**src/rtl/frame_disassembly.sv**
```systemverilog
// frame_disassembly: BMC subframe decoder. It finds the B/M/W preambles and
// recovers the 20-bit audio sample, the V/U/C bits and the parity status.
module frame_disassembly #(
   parameter int unsigned HALF_CLKS = 8
) (
   input  logic        clk,
   input  logic        rst,
   input  logic        din,
   output logic [19:0] dout,
   output logic        valid,
   output logic        channel,
   output logic        block_start,
   output logic        v_bit,
   output logic        u_bit,
   output logic        c_bit,
   output logic        parity_err,
   output logic        lock
);

   localparam int unsigned RUN_MAX = 4 * HALF_CLKS;
   localparam int unsigned RUN_W   = $clog2(RUN_MAX + 1);
   localparam int unsigned T_R1    = HALF_CLKS / 2;
   localparam int unsigned T_R2    = (3 * HALF_CLKS) / 2;
   localparam int unsigned T_R3    = (5 * HALF_CLKS) / 2;
   localparam int unsigned T_BAD   = (7 * HALF_CLKS) / 2;
   localparam int unsigned SLOT_W  = 5;
   localparam int unsigned SHIFT_W = 23;

   typedef enum logic [1:0] {S_HUNT, S_PRE, S_DATA} state_t;
   typedef enum logic [1:0] {C_BAD, C_R1, C_R2, C_R3} run_t;

   logic               r_din_q;
   logic [RUN_W-1:0]   r_run;
   state_t             r_state, w_state_d;
   logic [1:0]         r_pcnt, w_pcnt_d;
   logic               r_need_r3, w_need_d;
   run_t               r_p0, w_p0_d, r_p1, w_p1_d;
   logic               r_chan, w_chan_d, r_bstart, w_bstart_d;
   logic [SLOT_W-1:0]  r_slot, w_slot_d;
   logic               r_half, w_half_d, r_par, w_par_d;
   logic [SHIFT_W-1:0] r_shift, w_shift_d;
   logic [19:0]        r_dout, w_dout_d;
   logic               r_valid, w_valid_d, r_channel, w_channel_d;
   logic               r_block_start, w_block_start_d;
   logic               r_v, w_v_d, r_u, w_u_d, r_c, w_c_d;
   logic               r_perr, w_perr_d, r_lock, w_lock_d;
   logic               w_edge, w_timeout, w_err, w_bit_en, w_bit_val, w_start;
   run_t               w_cls;

   assign w_edge    = din ^ r_din_q;
   assign w_timeout = (r_run == RUN_W'(RUN_MAX));

   // Line history and saturating run-length counter.
   always_ff @(posedge clk) begin
      if (!rst) begin
         r_din_q <= din;
         r_run   <= '0;
      end else begin
         r_din_q <= din;
         if (w_edge)          r_run <= RUN_W'(1);
         else if (!w_timeout) r_run <= r_run + RUN_W'(1);
      end
   end

   // Classify the run that ends at the current edge.
   always_comb begin
      w_cls = C_BAD;
      if (r_run < RUN_W'(T_R1))       w_cls = C_BAD;
      else if (r_run < RUN_W'(T_R2))  w_cls = C_R1;
      else if (r_run < RUN_W'(T_R3))  w_cls = C_R2;
      else if (r_run < RUN_W'(T_BAD)) w_cls = C_R3;
      else                            w_cls = C_BAD;
   end

   // State and datapath registers.
   always_ff @(posedge clk) begin
      if (!rst) begin
         r_state       <= S_HUNT;
         r_pcnt        <= '0;
         r_need_r3     <= 1'b0;
         r_p0          <= C_BAD;
         r_p1          <= C_BAD;
         r_chan        <= 1'b0;
         r_bstart      <= 1'b0;
         r_slot        <= '0;
         r_half        <= 1'b0;
         r_par         <= 1'b0;
         r_shift       <= '0;
         r_dout        <= '0;
         r_valid       <= 1'b0;
         r_channel     <= 1'b0;
         r_block_start <= 1'b0;
         r_v           <= 1'b0;
         r_u           <= 1'b0;
         r_c           <= 1'b0;
         r_perr        <= 1'b0;
         r_lock        <= 1'b0;
      end else begin
         r_state       <= w_state_d;
         r_pcnt        <= w_pcnt_d;
         r_need_r3     <= w_need_d;
         r_p0          <= w_p0_d;
         r_p1          <= w_p1_d;
         r_chan        <= w_chan_d;
         r_bstart      <= w_bstart_d;
         r_slot        <= w_slot_d;
         r_half        <= w_half_d;
         r_par         <= w_par_d;
         r_shift       <= w_shift_d;
         r_dout        <= w_dout_d;
         r_valid       <= w_valid_d;
         r_channel     <= w_channel_d;
         r_block_start <= w_block_start_d;
         r_v           <= w_v_d;
         r_u           <= w_u_d;
         r_c           <= w_c_d;
         r_perr        <= w_perr_d;
         r_lock        <= w_lock_d;
      end
   end

   // Next state: preamble match, bit decode, subframe completion, errors.
   always_comb begin
      w_state_d       = r_state;
      w_pcnt_d        = r_pcnt;
      w_need_d        = r_need_r3;
      w_p0_d          = r_p0;
      w_p1_d          = r_p1;
      w_chan_d        = r_chan;
      w_bstart_d      = r_bstart;
      w_slot_d        = r_slot;
      w_half_d        = r_half;
      w_par_d         = r_par;
      w_shift_d       = r_shift;
      w_dout_d        = r_dout;
      w_valid_d       = 1'b0;
      w_channel_d     = r_channel;
      w_block_start_d = r_block_start;
      w_v_d           = r_v;
      w_u_d           = r_u;
      w_c_d           = r_c;
      w_perr_d        = r_perr;
      w_lock_d        = r_lock;
      w_err           = 1'b0;
      w_bit_en        = 1'b0;
      w_bit_val       = 1'b0;
      w_start         = 1'b0;

      if (w_timeout) begin
         w_err = 1'b1;
      end else if (w_edge) begin
         case (r_state)
            S_HUNT: begin
               if (w_cls == C_R3) begin
                  w_state_d = S_PRE;
                  w_pcnt_d  = 2'd0;
                  w_need_d  = 1'b0;
               end
            end
            S_PRE: begin
               if (w_cls == C_BAD) begin
                  w_err = 1'b1;
               end else if (r_need_r3) begin
                  // Leading R3 started by the previous subframe's last edge.
                  if (w_cls == C_R3) w_need_d = 1'b0;
                  else               w_err    = 1'b1;
               end else begin
                  case (r_pcnt)
                     2'd0: begin
                        w_p0_d   = w_cls;
                        w_pcnt_d = 2'd1;
                     end
                     2'd1: begin
                        w_p1_d   = w_cls;
                        w_pcnt_d = 2'd2;
                     end
                     default: begin
                        if (r_p0 == C_R1 && r_p1 == C_R1 && w_cls == C_R3) begin
                           w_chan_d   = 1'b0;
                           w_bstart_d = 1'b1;
                           w_start    = 1'b1;
                        end else if (r_p0 == C_R3 && r_p1 == C_R1 && w_cls == C_R1) begin
                           w_chan_d   = 1'b0;
                           w_bstart_d = 1'b0;
                           w_start    = 1'b1;
                        end else if (r_p0 == C_R2 && r_p1 == C_R1 && w_cls == C_R2) begin
                           w_chan_d   = 1'b1;
                           w_bstart_d = 1'b0;
                           w_start    = 1'b1;
                        end else begin
                           w_err = 1'b1;
                        end
                     end
                  endcase
               end
               if (w_start) begin
                  w_state_d = S_DATA;
                  w_slot_d  = SLOT_W'(4);
                  w_par_d   = 1'b0;
                  w_half_d  = 1'b0;
               end
            end
            S_DATA: begin
               if (!r_half) begin
                  if (w_cls == C_R2) begin
                     w_bit_en  = 1'b1;
                     w_bit_val = 1'b0;
                  end else if (w_cls == C_R1) begin
                     w_half_d = 1'b1;
                  end else begin
                     w_err = 1'b1;
                  end
               end else begin
                  if (w_cls == C_R1) begin
                     w_bit_en  = 1'b1;
                     w_bit_val = 1'b1;
                     w_half_d  = 1'b0;
                  end else begin
                     w_err = 1'b1;
                  end
               end
            end
            default: w_err = 1'b1;
         endcase
      end

      // Store the decoded bit; slot 31 (parity) completes the subframe.
      if (w_bit_en) begin
         if (r_slot == SLOT_W'(31)) begin
            w_valid_d       = 1'b1;
            w_dout_d        = r_shift[19:0];
            w_v_d           = r_shift[20];
            w_u_d           = r_shift[21];
            w_c_d           = r_shift[22];
            w_perr_d        = r_par ^ w_bit_val;
            w_channel_d     = r_chan;
            w_block_start_d = r_bstart;
            w_lock_d        = 1'b1;
            w_state_d       = S_PRE;
            w_pcnt_d        = 2'd0;
            w_need_d        = 1'b1;
         end else begin
            w_par_d = r_par ^ w_bit_val;
            if (r_slot >= SLOT_W'(8)) w_shift_d = {w_bit_val, r_shift[SHIFT_W-1:1]};
            w_slot_d = r_slot + SLOT_W'(1);
         end
      end

      if (w_err) begin
         w_state_d = S_HUNT;
         w_lock_d  = 1'b0;
      end
   end

   assign dout        = r_dout;
   assign valid       = r_valid;
   assign channel     = r_channel;
   assign block_start = r_block_start;
   assign v_bit       = r_v;
   assign u_bit       = r_u;
   assign c_bit       = r_c;
   assign parity_err  = r_perr;
   assign lock        = r_lock;

endmodule

```
**config.mk**
```make
export PLATFORM = ihp-sg13g2
export DESIGN_NAME = frame_disassembly
export DESIGN_NICKNAME = d
export VERILOG_FILES = /design/src/rtl/frame_disassembly.sv
export SDC_FILE = /design/constraint.sdc
export NUM_CORES = 1
export LEC_CHECK = 0
export ABC_AREA = 1
export ABC_CLOCK_PERIOD_IN_PS = 1320
export BUFFER_PORTS_ARGS = -buffer_cell sg13g2_buf_2
export CAP_MARGIN = 20
export CORE_MARGIN = 20
export CORE_UTILIZATION = 25
export CTS_CLUSTER_SIZE = 7
export DETAILED_ROUTE_END_ITERATION = 8
export SETUP_SLACK_MARGIN = 0.5
export SLEW_MARGIN = 20
export SYNTH_ARGS = -nofsm -noshare
export SYNTH_HDL_FRONTEND = slang
export SYNTH_SLANG_ARGS = --single-unit
export TNS_END_PERCENT = 1
```
**constraint.sdc**
```tcl
create_clock -name clk -period 1.32 [get_ports clk]
set_input_delay 0.33 -clock clk [delete_from_list [all_inputs] [get_ports clk]]
set_output_delay 0.33 -clock clk [all_outputs]
set_load 0.01 [all_outputs]
```
# Word level (Yosys, flattened, before mapping)
# Index checks and enable logic that the tools add are counted.
op_classes:
  add_sub_neg: 2
  order_cmp: 5
  n_eq_ne: 14
  muxes: 85
  bitwise_logic: 8
  reduce_logical: 21
ops:
  columns: ["cell", "n"]
  rows:
  - ["$mux 1", 56]
  - ["$mux 2", 17]
  - ["$mux 5", 6]
  - ["$lt 6x5->1 const B", 2]
  - ["$pmux 2 s2", 3]
  - ["$reduce_and 6->1", 2]
  - ["$eq 2x1->1 const B", 5]
  - ["$eq 2x2->1 const B", 5]
  - ["$reduce_and 7->1", 1]
  - ["$add 6x1->6 const B", 1]
  - ["$eq 6x6->1 const B", 1]
  - ["$logic_and 1x1->1", 6]
  - ["$logic_not 2->1", 3]
  - ["$lt 6x3->1 const B", 1]
  - ["$lt 6x4->1 const B", 1]
  - ["$not 1->1", 6]
  - ["$reduce_or 2->1", 3]
  - ["$add 5x1->5 const B", 1]
  - ["$eq 5x5->1 const B", 1]
  - ["$ge 5x4->1 const B", 1]
  - ["$pmux 1 s2", 2]
  - ["$reduce_and 2->1", 2]
  - ["$reduce_and 4->1", 1]
  - ["$pmux 1 s3", 1]
  - ["other kinds (6)", 7]
word_totals:
  register_bits: 76
  inputBits: 3
  output_inout_bits: 28
  elab_cells: 158

# Depth between registers and ports, before layout
# Gate-level depths: netlist of run 1.
depth:
  ltp_word: 22
  mapped_depth: 14
  depth_no_buf: 13

# Worst setup path after synthesis of run 1
# Ideal clock, no wire load.
synth_timing:
  kind: "input port to flip-flop"
  start: "in din"
  end: "reg r_perr (netlist: parity_err)"
  setup_ns: 0.127
  arrival_ns: 1.228
  required_time_ns: 1.193
  path_slack_ns: -0.035
  cell_stages: 9
  n_path_buf: 1
  path_cell_list: "xnor2_1 > nor2_1 > nand2_1 > nand2_2 > nand2_2 > nor2_2 > buf_8 > nand2_1 > o21ai_1"
synth_between:
  elab_chain_cells: 4
  word_cells_on_any_way: 7
  cone_classes: "4 x mux; 2 x bitwise; 1 x reduce/logical"
synth_rtl:
  columns: ["item", "line_no", "source"]
  rows:
  - ["start, declared", "8", "input logic din,"]
  - ["$xor 1x1->1 *", "50", "assign w_edge = din ^ r_din_q;"]
  - ["$mux 1", "151", "end else if (w_edge) begin"]
  - ["$mux 1", "149", "if (w_timeout) begin"]
  - ["$xor 1x1->1 or $reduce_and 2->1 (tied branches)", null, null]
  - ["end signal, assigned", "117", "r_perr <= w_perr_d;"]
  - ["end, declared", "46", "logic r_perr, w_perr_d, r_lock, w_lock_d;"]
# Mark *: on every way between the ends. The rest lies on a longest branch, timed or not.
# A chain may end at the register's enable or synchronous reset.

# Worst setup path in the final report of run 1
layout_timing:
  start: "reg r_run[3]"
  end: "reg r_shift[9]"
layout_between:
  elab_chain_cells: 12
  word_cells_on_any_way: 18
  cone_classes: "4 x order compare; 3 x eq/ne; 10 x mux; 1 x reduce/logical"
layout_rtl:
  columns: ["item", "line_no", "source"]
  rows:
  - ["start, declared", "33", "logic [RUN_W-1:0] r_run;"]
  - ["start signal, assigned", "61", "else if (!w_timeout) r_run <= r_run + RUN_W'(1);"]
  - ["$lt 6x5->1", "71", "else if (r_run < RUN_W'(T_BAD)) w_cls = C_R3;"]
  - ["$mux 2", "71", null]
  - ["$mux 2", "70", "else if (r_run < RUN_W'(T_R3)) w_cls = C_R2;"]
  - ["$mux 2", "69", "else if (r_run < RUN_W'(T_R2)) w_cls = C_R1;"]
  - ["$mux 2", "68", "if (r_run < RUN_W'(T_R1)) w_cls = C_BAD;"]
  - ["$eq 2x2->1 or $eq 2x1->1 (tied branches)", "205, 214", null]
  - ["$mux 1 (on tied branches)", "205, 214", null]
  - ["$mux 1", "204", "if (!r_half) begin"]
  - ["$mux 1", "152", "case (r_state)"]
  - ["$mux 1", "151", null]
  - ["$mux 1 *", "149", null]
  - ["$reduce_and 3->1 (no line) *", null, null]
  - ["end signal, assigned", "109", "r_shift <= w_shift_d;"]
  - ["end, declared", "41", "logic [SHIFT_W-1:0] r_shift, w_shift_d;"]
# Marks and branches as above.

==> results.md, run 1 <==
- The flow ran to the end, but the final reports show violations.
- The checks that failed: fanout limit.
- The fill cell total of the finished layout is 1,712.
- The number of max-cap violations is 0.
- After synthesis the cells add up to 6670 µm².
- The internal power summed over all cells is 5.08 mW.
- During I/O placement, the number of pins put on the boundary was 31.
- The synthesis warning total is 1.
- At the pin with the least slew margin, the transition time is 0.209 ns.
- The area of the multi-input gates is 2410 µm².
- Static timing analysis puts the maximum clock frequency at 0.777 GHz.
- After detailed placement, the design holds a cell count of 579.
- The net switching share of the total power is 14.8%.
- The number of distinct library cell variants in the gate-level netlist after synthesis is 25.
- The sink count of the clock tree is 76.
- In this run, the clock network consumes 45.6% of the power.
- The first global-routing pass estimated 17,900 µm of wire.
- The areal power density over the cells is 663 nW/µm².
- For this block, the routed nets add up to 11,000 µm of wire.
- The critical path capture point type is a flop.
- The detailed placer's ending HPWL is 8090 µm.
- The iteration-0 DRC count of the detailed router is 111.
- The cell type with the highest aggregate area in the netlist is sg13g2_dfrbpq_1.
- The DRC violations left is 0.
- The initial standard-cell utilization of the core is 25.8%.
- Across the placement rows, the number of tap cells is 0.
- The number of buffers on the longest clock path is 2.
- The library cell used most frequently in the layout, excluding fill and tap cells, is sg13g2_tiehi.
- The last weighted congestion value of the routability-driven placer is 0.469.
- After technology mapping, the gate count stands at 438.
- The maximum vdd ir drop is 6.66 mV.
- In the routed layout, each cell is associated on average with a via count of 4.67.
- The clock latency on the worst-skew pair is 0.30 ns.
- The number of antenna violations at the first check in global routing is 0.
- The critical path is of the flop to flop type.
- Data on the critical path is required at its endpoint by 1.50 ns.
- The root buffer cell chosen for the clock tree is sg13g2_buf_8.
- After detailed placement, the total cell area comes to 7890 µm².
- The row count is 42.
- Relative to the synthesized area, the layout overhead comes to 34.6%.
- Data on the critical path arrives at its endpoint at 1.47 ns.
- Entering global routing, the biggest net connects 17 pins.
- The total leakage power is 1100 nW.
- The combinational share of power is 1.9%.
- TritonCTS built the clock tree.
- The remaining global-route overflow is 0.
- In this run the worst path has a maximum fanout of 8.
- The total of buffers placed on input and output ports is 30.
- The H-tree generated during clock tree synthesis spans 4 levels.
- The clock period could shrink to 1.29 ns.
- The number of endpoints with negative hold slack in the final report is 0.
- The first TritonRoute pass finished after 4 iterations.
- The end-of-flow core utilization is 34.7%.
- The path class of the tightest hold or removal check is input port to flop.
- The total count of max-transition violations in the final report is 0.
- The mean instance size in the synthesized netlist is 15.2 µm².
- The number of clock buffers added by TritonCTS is 17.
- The die boundary width is 203 µm.
- In this run the biggest area consumer among cell types represents 55.8% of the synthesized area.
- The nature of the critical path startpoint is a flop.
- The minimum setup slack among reg-to-reg paths is 0.03 ns.
- Sequential cells burn 52.5% of the power.
- The worst path uses 97.5% of the clock period.
- After routing the design area is 8980 µm².
- Sorting the synthesized cells by area gives the leading types as sg13g2_dfrbpq_1 56%, sg13g2_nand2_1 8.8%, sg13g2_nor2_1 8.2%, sg13g2_o21ai_1 5.0%, sg13g2_inv_1 5.0%.
- Dividing the detail-routed wire length by the instance count gives 17.7 µm.
- The worst hold-check slack is 0.135 ns.
- The number of register bits inferred by synthesis is 76.
- Setup repair after global routing could not meet its margin everywhere.
- The area taken by flip-flops and latches is 3740 µm².
- In the layout the commonest cells are 76 x sg13g2_tiehi, 74 x sg13g2_nand2_1, 72 x sg13g2_nor2_1.
- The residual antenna-violating net count after detailed routing is 0.
- The number of nets in the layout is 610.
- The clock skew after layout is 0.00443 ns.
- The repair_antennas step left the layout with diodes totalling 0.
- Setup violations remaining at the end of the flow were counted as 0.
- After clock tree synthesis, the clock-pin slew on the worst setup and hold paths is 0.03 ns.
- The proportion of synthesized chip area in sequential cells is 55.8%.
- The overall die height is 203 µm.
- The total area inside the core boundary comes to 25,900 µm².
- The total chip power is 5.96 mW.
- The number of max-fanout violations in the final report is 1.
- The count of cells in the finished layout, fillers not included, comes to 620.
- The detailed router placed 2,897 vias in this run.
- The number of hold buffers added after CTS was 0.
- The via count of the first global-routing pass is 3,062.
- The overall track demand over capacity in global routing is 3.78%.
- The normalized max-slew margin is 91.7%.
- The die covers 41,400 µm².
- The switching power is 880 µW.
- The share of layout cells above drive strength 1 is 17.4%.
[cell type report]
| type | instances | share of cell area, % |
|---|---|---|
| clock buffers | 28 | 9.23 |
| inverters | 62 | 3.80 |
| clock inverters | 4 | 0.242 |
| flip-flops and latches | 76 | 41.6 |
| repair buffers | 90 | 12.2 |
| tie cells | 76 | 6.14 |
| multi-input cells | 284 | 26.8 |
[power groups by stage]
stage,clock [mW],sequential [mW],combinational [mW]
after global routing,2.88,3.13,0.128
after CTS,2.78,3.13,0.108
after floorplan,0,3.16,0.0693
after global placement,0,3.16,0.106
after detailed placement,0,3.16,0.107
final,2.72,3.13,0.112
[flip-flops by register name (all words and copies together), names as in the netlist]
| register | flops |
|---|---|
| r_par | 1 |
| valid | 1 |
| block_start | 1 |
| r_p1 | 2 |
| r_run | 6 |
| r_state | 2 |
| channel | 1 |
| r_bstart | 1 |
| r_din_q | 1 |
| lock | 1 |
| r_slot | 5 |
| r_need_r3 | 1 |
| c_bit | 1 |
| r_chan | 1 |
| r_pcnt | 2 |
| u_bit | 1 |
| r_shift | 23 |
| parity_err | 1 |
| r_p0 | 2 |
| r_half | 1 |
| dout | 20 |
| v_bit | 1 |
[critical path, cell delays in order (launching register included)]
cell and delay [ns]:
sg13g2_dfrbpq_2 0.20, sg13g2_nand2_2 0.06, sg13g2_nand2_2 0.04, sg13g2_nand3_1 0.11
sg13g2_nor3_2 0.14, sg13g2_nand2_2 0.07, sg13g2_nand2_2 0.06, sg13g2_nand2_2 0.06
sg13g2_a21oi_2 0.11, sg13g2_buf_8 0.12, sg13g2_buf_16 0.07, sg13g2_nand2b_1 0.06
sg13g2_nand2_1 0.05, sg13g2_nor2_1 0.03
[path summary, 6_finish.rpt]
path | from | end | cells past startpoint
setup / recovery | r_run[3] | r_shift[9] | 13
setup reg to reg | r_run[3] | r_shift[9] | 13
hold / removal | din | r_din_q | 1
hold reg to reg | r_shift[0] | dout[0] | 2
[timing repair]
item,CTS,global route
setup buffers,7,2
gates resized for setup,10,22
pin swaps,3,3
endpoints found under the setup margin,103,103
[routing by layer]
layer | wire length (µm) | global-route usage [%] | part of all wire, % | vias to the layer above
Metal5 | 0 | 0 | 0 | -
Metal4 | 70 | 0 | 0.64 | 0
Metal3 | 4680 | 6.21 | 43 | 16
Metal2 | 6240 | 9.25 | 57 | 1185
Metal1 | - | - | - | 1696
[Yosys cell counts]
| cell | number |
|---|---|
| sg13g2_nor2b_1 | 2 |
| sg13g2_nand4_1 | 5 |
| sg13g2_inv_2 | 1 |
| sg13g2_a21oi_1 | 24 |
| sg13g2_inv_1 | 61 |
| sg13g2_buf_8 | 7 |
| sg13g2_xor2_1 | 1 |
| sg13g2_nand2_1 | 81 |
| sg13g2_buf_1 | 4 |
| sg13g2_buf_2 | 2 |
| sg13g2_dfrbpq_1 | 76 |
| sg13g2_nand3_1 | 6 |
| sg13g2_and2_1 | 2 |
| sg13g2_tiehi | 1 |
| sg13g2_nand2b_1 | 23 |
| sg13g2_xnor2_1 | 3 |
| sg13g2_buf_4 | 2 |
| sg13g2_a221oi_1 | 1 |
| sg13g2_nor3_2 | 1 |
| sg13g2_nor3_1 | 11 |
| sg13g2_nand2_2 | 9 |
| sg13g2_a21oi_2 | 1 |
| sg13g2_nor2_2 | 2 |
| sg13g2_o21ai_1 | 37 |
| sg13g2_nor2_1 | 75 |
[through the flow]
step | setup slack (ns) | setup TNS (ns)
floorplan | 0.00965 | 0
global placement | -0.0795 | -1.99
detailed placement | -0.146 | -3.65
CTS | 0.0256 | 0
global route | -0.0909 | -3.31
finish | 0.0336 | 0
[cells by family (layout without fill, tap and decap cells)]
kind of cell | count (synthesis) | count (layout) | synth area share (%)
AND/OR/NAND/NOR | 217 | 217 | 25.8
flip-flops | 76 | 76 | 55.8
XOR/XNOR | 4 | 4 | 0.870
other | 1 | 76 | 0.109
AO/OA/AOI/OAI | 63 | 63 | 8.73
buffers and inverters | 77 | 184 | 8.70
(Power assumes the default switching activity.)
==> run 2, diff against run 1 <==
Settings changed: CELL_PAD_IN_SITES_DETAIL_PLACEMENT set to 1, CELL_PAD_IN_SITES_GLOBAL_PLACEMENT set to 1, CORE_UTILIZATION 25 to 35, PLACE_DENSITY_LB_ADDON set to 0.1.
==> results.md, run 2 (synthesized netlist as in run 1, its figures left out) <==
- The run finished, with violations left.
- The checks that failed: fanout limit, setup timing.
- The required time at the worst-slack endpoint came to 1.54 ns (+0.04 ns).
- The global-route wire length before repair was 20,700 µm (+16%).
- The most common cell after layout, fill and taps aside is sg13g2_tiehi.
- The final setup violation count came to 2 (+2).
- The minimum clock period after layout is 1.33 ns (+0.0410 ns).
- The number of search-and-repair iterations in the first detailed-routing pass came to 4 (unchanged).
- The TritonCTS buffer count is 17 (unchanged).
- The upper clock frequency limit came to 0.753 GHz (-3.1%).
- The total core area came to 18,200 µm² (-30%).
- The maximum net fanout on the critical path came to 8 (unchanged).
- The maximum vdd ir drop is 10.2 mV (+53%).
- STA classifies the critical path startpoint as a flop.
- The number of hold buffers added after cts is 0 (unchanged).
- The DRC violations left came to 0 (unchanged).
- The die boundary width came to 178 µm (-12%).
- The total chip power is 4.91 mW (-18%).
- The area growth from synthesis to layout is 30.2%.
- The final antenna diode count came to 0 (unchanged).
- The total of buffers placed on input and output ports is 30 (unchanged).
- The CTS tree is done.
- The clock skew after layout is 0.00408 ns (-0.000353 ns).
- The critical path capture point type is a flop.
- The depth of the CTS H-tree was 4 (unchanged).
- The number of max-fanout violations in the final report is 1 (unchanged).
- The average detailed-routed wire length per instance was 19.3 µm (+9.0%).
- The number of well-tap cells placed is 0 (unchanged).
- The minimum setup slack among reg-to-reg paths was -0.007 ns (-0.04 ns).
- The worst hold path cell count is 1 (unchanged).
- The clock latency on the worst-skew pair is 0.33 ns (+0.03 ns).
- The row count is 35 (-17%).
- The number of max-cap violations is 0 (unchanged).
- The last weighted congestion value of the routability-driven placer is 0.475 (+1.5%).
- The detailed placer's ending HPWL is 9090 µm (+12%).
- The number of placed cells counting well taps came to 577 (-0.35%).
- The sink count of the clock tree is 76 (unchanged).
- The overall track demand over capacity in global routing was 5.69% (+1.9 points).
- The number of antenna violations at the first check in global routing is 0 (unchanged).
- r_shift holds more flip-flops than any other register.
- The area enclosed by the die boundary came to 31,700 µm² (-23%).
- The final instance count without filler cells was 629 (+1.5%).
- The clock slew seen by the registers of the worst setup and hold paths is 0.04 ns (about the same).
- The remaining global-route overflow is 0 (unchanged).
- The critical path arrival came to 1.54 ns (+0.07 ns).
- The share of the cycle needed by the critical path after routing came to 101% (+3.1 points).
- The total leakage power was 577 nW (-48%).
- The number of buffers on the longest clock path was 2 (unchanged).
- The top cell types in the final layout, fill and taps aside, are 76 x sg13g2_tiehi, 71 x sg13g2_dfrbpq_1, 66 x sg13g2_nor2_1.
- The number of endpoints with negative hold slack in the final report is 0 (unchanged).
- The final setup slack of the worst path is -0.00737 ns (-0.0410 ns).
- The via count of the first global-routing pass is 3,414 (+11%).
- The overall die height is 178 µm (-12%).
- The length in cells of the worst reg-to-reg path is 15 (+2).
- The start point of the worst min-delay path is din.
- The iteration-0 DRC count of the detailed router is 75 (-32%).
- The share of layout cells above drive strength 1 is 19.4% (+2.0 points).
- The critical path is of the flop to flop type.
- The number of placed I/O pins is 31 (unchanged).
- Setup repair after global routing could not meet its margin everywhere.
- The normalized max-slew margin came to 92.2% (+0.57 points).
- In this run the critical register-to-register path is launched from r_run[3].
- The initial standard-cell utilization of the core is 36.6% (+11 points).
- The via count is 3,011 (+3.9%).
- The pin count of the biggest net entering global routing is 17 (unchanged).
- The capture endpoint of the worst hold path is r_din_q.
- The total count of max-transition violations in the final report is 0 (unchanged).
- The number of nets in the layout is 619 (+1.5%).
- The areal power density over the cells is 566 nW/µm² (-15%).
- The residual antenna-violating net count after detailed routing is 0 (unchanged).
- The number of flip-flops under the largest register name is 23 (unchanged).
- In this run the critical register-to-register path is captured at r_shift[6].
- The transition time of the tightest slew-check pin is 0.195 ns (-0.0144 ns).
- The via-per-instance ratio is 4.79 (+2.4%).
- The tightest min-delay check is of the input port to flop type.
- Clock tree synthesis selected as its root buffer the cell sg13g2_buf_4.
- The post-detailed-routing wire length was 12,200 µm (+11%).
- The setup slack after placement is -0.220 ns (-0.0732 ns).
[run 2: cell count changes in the layout (fill, tap and decap cells not counted), moves of 3 or more]
| cell | delta |
|---|---|
| sg13g2_nor2_2 | +6 |
| sg13g2_nand2_1 | -10 |
| sg13g2_a21oi_2 | +3 |
| sg13g2_buf_4 | +4 |
| sg13g2_buf_8 | +12 |
| sg13g2_a21oi_1 | -3 |
| sg13g2_dfrbpq_2 | -3 |
| sg13g2_dfrbpq_1 | +3 |
| sg13g2_nand2_2 | +10 |
| sg13g2_buf_1 | +11 |
| sg13g2_buf_16 | -17 |
| sg13g2_nor2_1 | -6 |
[run 2: stage by stage]
step	hold slack (ns)	cell area [µm²]	util [%]	TNS (ns)
2_1_floorplan	0.266	7230	-	0
3_3_place_gp	0.283	7790	42.8	-1.13
3_5_place_dp	0.286	7820	42.9	-4.67
4_1_cts	0.0748	8530	46.8	0
5_1_grt	0.0612	8690	47.7	-3.39
6_report	0.0986	8690	47.7	-0.0103
[run 2: what timing repair did]
item	4_1_cts	5_1_grt
resized for setup	19	31
setup buffers	20	0
pin swaps	5	11
endpoints found under the setup margin	103	103
[run 2: worst max-delay path by stage]
stage | from | end | cells after the start
final | r_run[3] | r_shift[6] | 15
after global routing | r_run[3] | r_slot[3] | 13
after CTS | r_run[3] | r_shift[6] | 15
after detailed placement | din | r_shift[17] | 13
after global placement | din | v_bit | 11
after floorplan | r_run[3] | parity_err | 11
[run 2: worst max-delay path: stages (launching register included)]
cell	delay (ns)
sg13g2_dfrbpq_2	0.20
sg13g2_nor2_2	0.08
sg13g2_nor2_2	0.05
sg13g2_nand2_1	0.06
sg13g2_inv_2	0.05
sg13g2_nor3_2	0.12
sg13g2_nand2_2	0.07
sg13g2_nand2_2	0.06
sg13g2_nand2_2	0.06
sg13g2_a21oi_2	0.08
sg13g2_buf_8	0.10
sg13g2_buf_8	0.07
sg13g2_buf_8	0.07
sg13g2_nand2b_1	0.05
sg13g2_nand2_1	0.04
sg13g2_nor2_2	0.04
[run 2: area by class of cell]
cell class	count	area, µm²
clock buffers	28	472
clock inverters	4	21.8
fillers	1314	9540
inverters	62	343
multi-input cells	284	2480
flip-flops and latches	76	3730
tie cells	76	552
repair buffers	99	1090
[run 2: where the power goes]
group	total, mW	internal [mW]	switching (mW)
clock network	1.68	1.01	0.665
registers	3.12	3.12	0.00340
logic	0.109	0.0301	0.0786
[run 2: layer usage]
metal / global-route usage (%) / wire length, µm
Metal4: 0.0432 / 104
Metal2: 14.3 / 6850
Metal3: 9.04 / 5200
Metal5: 0 / 0
==> run 3, diff against run 2 <==
Settings changed: CELL_PAD_IN_SITES_DETAIL_PLACEMENT 1 to not set, CELL_PAD_IN_SITES_GLOBAL_PLACEMENT 1 to not set, CTS_BUF_LIST set to sg13g2_buf_16, PLACE_DENSITY_LB_ADDON 0.1 to not set.
==> results.md, run 3 (synthesized netlist as in run 1, its figures left out) <==
- STA classifies the critical path startpoint as a flop.
- The TritonCTS buffer count is 17 (unchanged).
- In this run the critical register-to-register path is captured at r_shift[21].
- The total count of max-transition violations in the final report is 0 (unchanged).
- The overall die height is 178 µm (unchanged).
- The detailed placer's ending HPWL is 8090 µm (-11%).
- The overall track demand over capacity in global routing is 4.97% (-0.72 points).
- The sink count of the clock tree is 76 (unchanged).
- The post-detailed-routing wire length is 11,100 µm (-8.7%).
- The row count is 35 (unchanged).
- The required time at the worst-slack endpoint was 1.41 ns (-0.13 ns).
- The maximum vdd ir drop is 10.3 mV (+0.65%).
- The number of buffers on the longest clock path is 2 (unchanged).
- The share of layout cells above drive strength 1 was 20.2% (+0.83 points).
- The number of endpoints with negative hold slack in the final report is 0 (unchanged).
- The average detailed-routed wire length per instance was 17.8 µm (-7.8%).
- The min-delay analysis places its worst path in the category input port to flop.
- The upper clock frequency limit came to 0.767 GHz (+1.9%).
- The worst register-to-register path begins at r_run[2].
- The area taken by flip-flops and latches is 3740 µm² (about the same).
- The library cells used most frequently in the layout, excluding fill and tap cells, are 76 x sg13g2_tiehi, 72 x sg13g2_inv_1, 69 x sg13g2_dfrbpq_1.
- The via-per-instance ratio is 4.84 (+1.1%).
- The number of placed I/O pins is 31 (unchanged).
- The fill cell total of the finished layout is 1,047 (-20%).
- The number of nets in the layout is 613 (-0.97%).
- The worst hold path cell count is 1 (unchanged).
- The iteration-0 DRC count of the detailed router is 138 (+84%).
- The final antenna diode count is 0 (unchanged).
- The start point of the worst min-delay path is din.
- The total core area was 18,200 µm² (unchanged).
- The routing usage on Metal2 is 13.4% (-0.82 points).
- The minimum setup slack among reg-to-reg paths came to 0.02 ns (+0.02 ns).
- The maximum net fanout on the critical path is 8 (unchanged).
- The final reports fail on fanout limit.
- The number of search-and-repair iterations in the first detailed-routing pass is 4 (unchanged).
- The internal power summed over all cells is 5.05 mW (+21%).
- The register share of total power was 52.8% (-11 points).
- The minimum clock period after layout is 1.30 ns (-0.0244 ns).
- The clock latency on the worst-skew pair is 0.22 ns (-0.11 ns).
- The global-route wire length before repair is 18,100 µm (-13%).
- The length in cells of the worst reg-to-reg path is 14 (-1).
- The transition time of the tightest slew-check pin was 0.196 ns (+0.00119 ns).
- The via count was 3,016 (+0.17%).
- The net switching share of the total power is 14.9% (-0.34 points).
- The area enclosed by the die boundary is 31,700 µm² (unchanged).
- TritonCTS built the clock tree.
- The remaining global-route overflow is 0 (unchanged).
- The final setup violation count was 0 (-2).
- The total leakage power came to 632 nW (+9.4%).
- The residual antenna-violating net count after detailed routing came to 0 (unchanged).
- More flip-flops sit in one register than any other, and that register is r_shift.
- The clock slew seen by the registers of the worst setup and hold paths was 0.02 ns (-0.02 ns).
- The areal power density over the cells is 654 nW/µm² (+16%).
- The last weighted congestion value of the routability-driven placer is 0.458 (-3.7%).
- The total of buffers placed on input and output ports is 30 (unchanged).
- The pin count of the biggest net entering global routing was 17 (unchanged).
- The cell area after placement is 7840 µm² (+0.35%).
- The switching power came to 883 µW (+18%).
- The normalized max-slew margin is 92.2% (about the same).
- The Metal4 track utilization from global routing came to 0% (-0.043 points).
- The number of antenna violations at the first check in global routing is 0 (unchanged).
- The worst setup path category is flop to flop.
- The DRC violations left was 0 (unchanged).
- The initial standard-cell utilization of the core came to 36.6% (unchanged).
- The number of max-fanout violations in the final report is 1 (unchanged).
- The die boundary width is 178 µm (unchanged).
- The combinational share of power was 1.9% (-0.3 points).
- The share of the cycle needed by the critical path after routing is 98.7% (-1.8 points).
- The worst setup path is captured at a flop.
- The number of flip-flops under the largest register name came to 23 (unchanged).
- The area of the multi-input gates is 2480 µm² (+0.15%).
- The run finished, with violations left.
- The end-of-flow core utilization is 49.8% (+2.2 points).
- The total chip power is 5.94 mW (+21%).
- Setup repair after global routing could not meet its margin everywhere.
- Clock tree synthesis selected as its root buffer the cell sg13g2_buf_16.
- The depth of the CTS H-tree is 4 (unchanged).
- The relative contribution of the clock network to total power is 45.3% (+11 points).
- The clock skew after layout is 0.00879 ns (+0.00471 ns).
- The via count of the first global-routing pass is 3,080 (-9.8%).
- The number of max-cap violations was 0 (unchanged).
- The library cell used most frequently in the layout, excluding fill and tap cells, is sg13g2_tiehi.
- The number of well-tap cells placed is 0 (unchanged).
- The capture endpoint of the worst hold path is r_din_q.
- The area of all placed cells without fillers was 9080 µm² (+4.5%).
- The layer flagged by global routing as most heavily used is Metal2.
- Relative to the synthesized area, the layout overhead comes to 36.1%.
- The critical path arrival was 1.40 ns (-0.14 ns).
- The global routing usage on Metal3 is 7.17% (-1.9 points).
run 3: area by class of cell:
| cell class | instances | area share (%) |
|---|---|---|
| Sequential cell | 76 | 41.1 |
| Inverter | 62 | 3.82 |
| Multi-Input combinational cell | 284 | 27.3 |
| Clock buffer | 17 | 8.49 |
| Tie cell | 76 | 6.07 |
| Timing Repair Buffer | 93 | 12.3 |
| Clock inverter | 15 | 0.899 |
run 3: how the worst max path moves through the flow:
| stage | startpoint | endpoint | slack, ns | cells past startpoint |
|---|---|---|---|---|
| floorplan | r_run[3] | parity_err | 0.01 | 11 |
| global placement | din | r_state[1] | -0.08 | 9 |
| detailed placement | din | r_p1[0] | -0.11 | 10 |
| CTS | r_run[2] | r_shift[21] | 0.03 | 13 |
| global route | r_run[2] | r_shift[21] | -0.10 | 13 |
| finish | r_run[2] | r_shift[21] | 0.02 | 14 |
run 3: metal layers:
metal | share of wire [%] | vias up | routed length (µm)
Metal5 | 0 | - | 0
Metal4 | 1.3 | 0 | 143
Metal3 | 40 | 36 | 4400
Metal2 | 59 | 1270 | 6550
Metal1 | - | 1710 | -
run 3: critical path: stages, from the launching register on:
cell and delay (ns):
sg13g2_dfrbpq_2 0.21, sg13g2_nand2_2 0.06, sg13g2_buf_2 0.09, sg13g2_nand2_2 0.05
sg13g2_inv_2 0.04, sg13g2_nor3_2 0.11, sg13g2_nand2_2 0.07, sg13g2_nand2_2 0.06
sg13g2_nand2_2 0.06, sg13g2_a21oi_2 0.11, sg13g2_buf_8 0.12, sg13g2_buf_16 0.08
sg13g2_nand2b_1 0.06, sg13g2_nand2_2 0.04, sg13g2_nor2_2 0.03
run 3: metrics by stage:
stage	worst slack, ns	hold slack [ns]	std cells	setup TNS [ns]
finish	0.0170	0.221	623	0
CTS	0.0273	0.211	622	0
global route	-0.103	0.206	623	-2.10
floorplan	0.00965	0.266	513	0
detailed placement	-0.105	0.282	576	-3.21
global placement	-0.0813	0.286	576	-1.41
run 3: power by group through the flow:
| stage | combinational [mW] | sequential [mW] | clock [mW] |
|---|---|---|---|
| final | 0.113 | 3.14 | 2.69 |
| after global routing | 0.128 | 3.13 | 2.83 |
| after CTS | 0.107 | 3.13 | 2.74 |
| after detailed placement | 0.105 | 3.16 | 0 |
| after global placement | 0.103 | 3.16 | 0 |
| after floorplan | 0.0693 | 3.16 | 0 |
run 3: timing repair:
| action | CTS | global route |
|---|---|---|
| hold buffers | 0 | 0 |
| pin swaps | 1 | 14 |
| setup buffers | 14 | 1 |
| setup endpoints to repair | 101 | 103 |
| gates resized for setup | 13 | 38 |
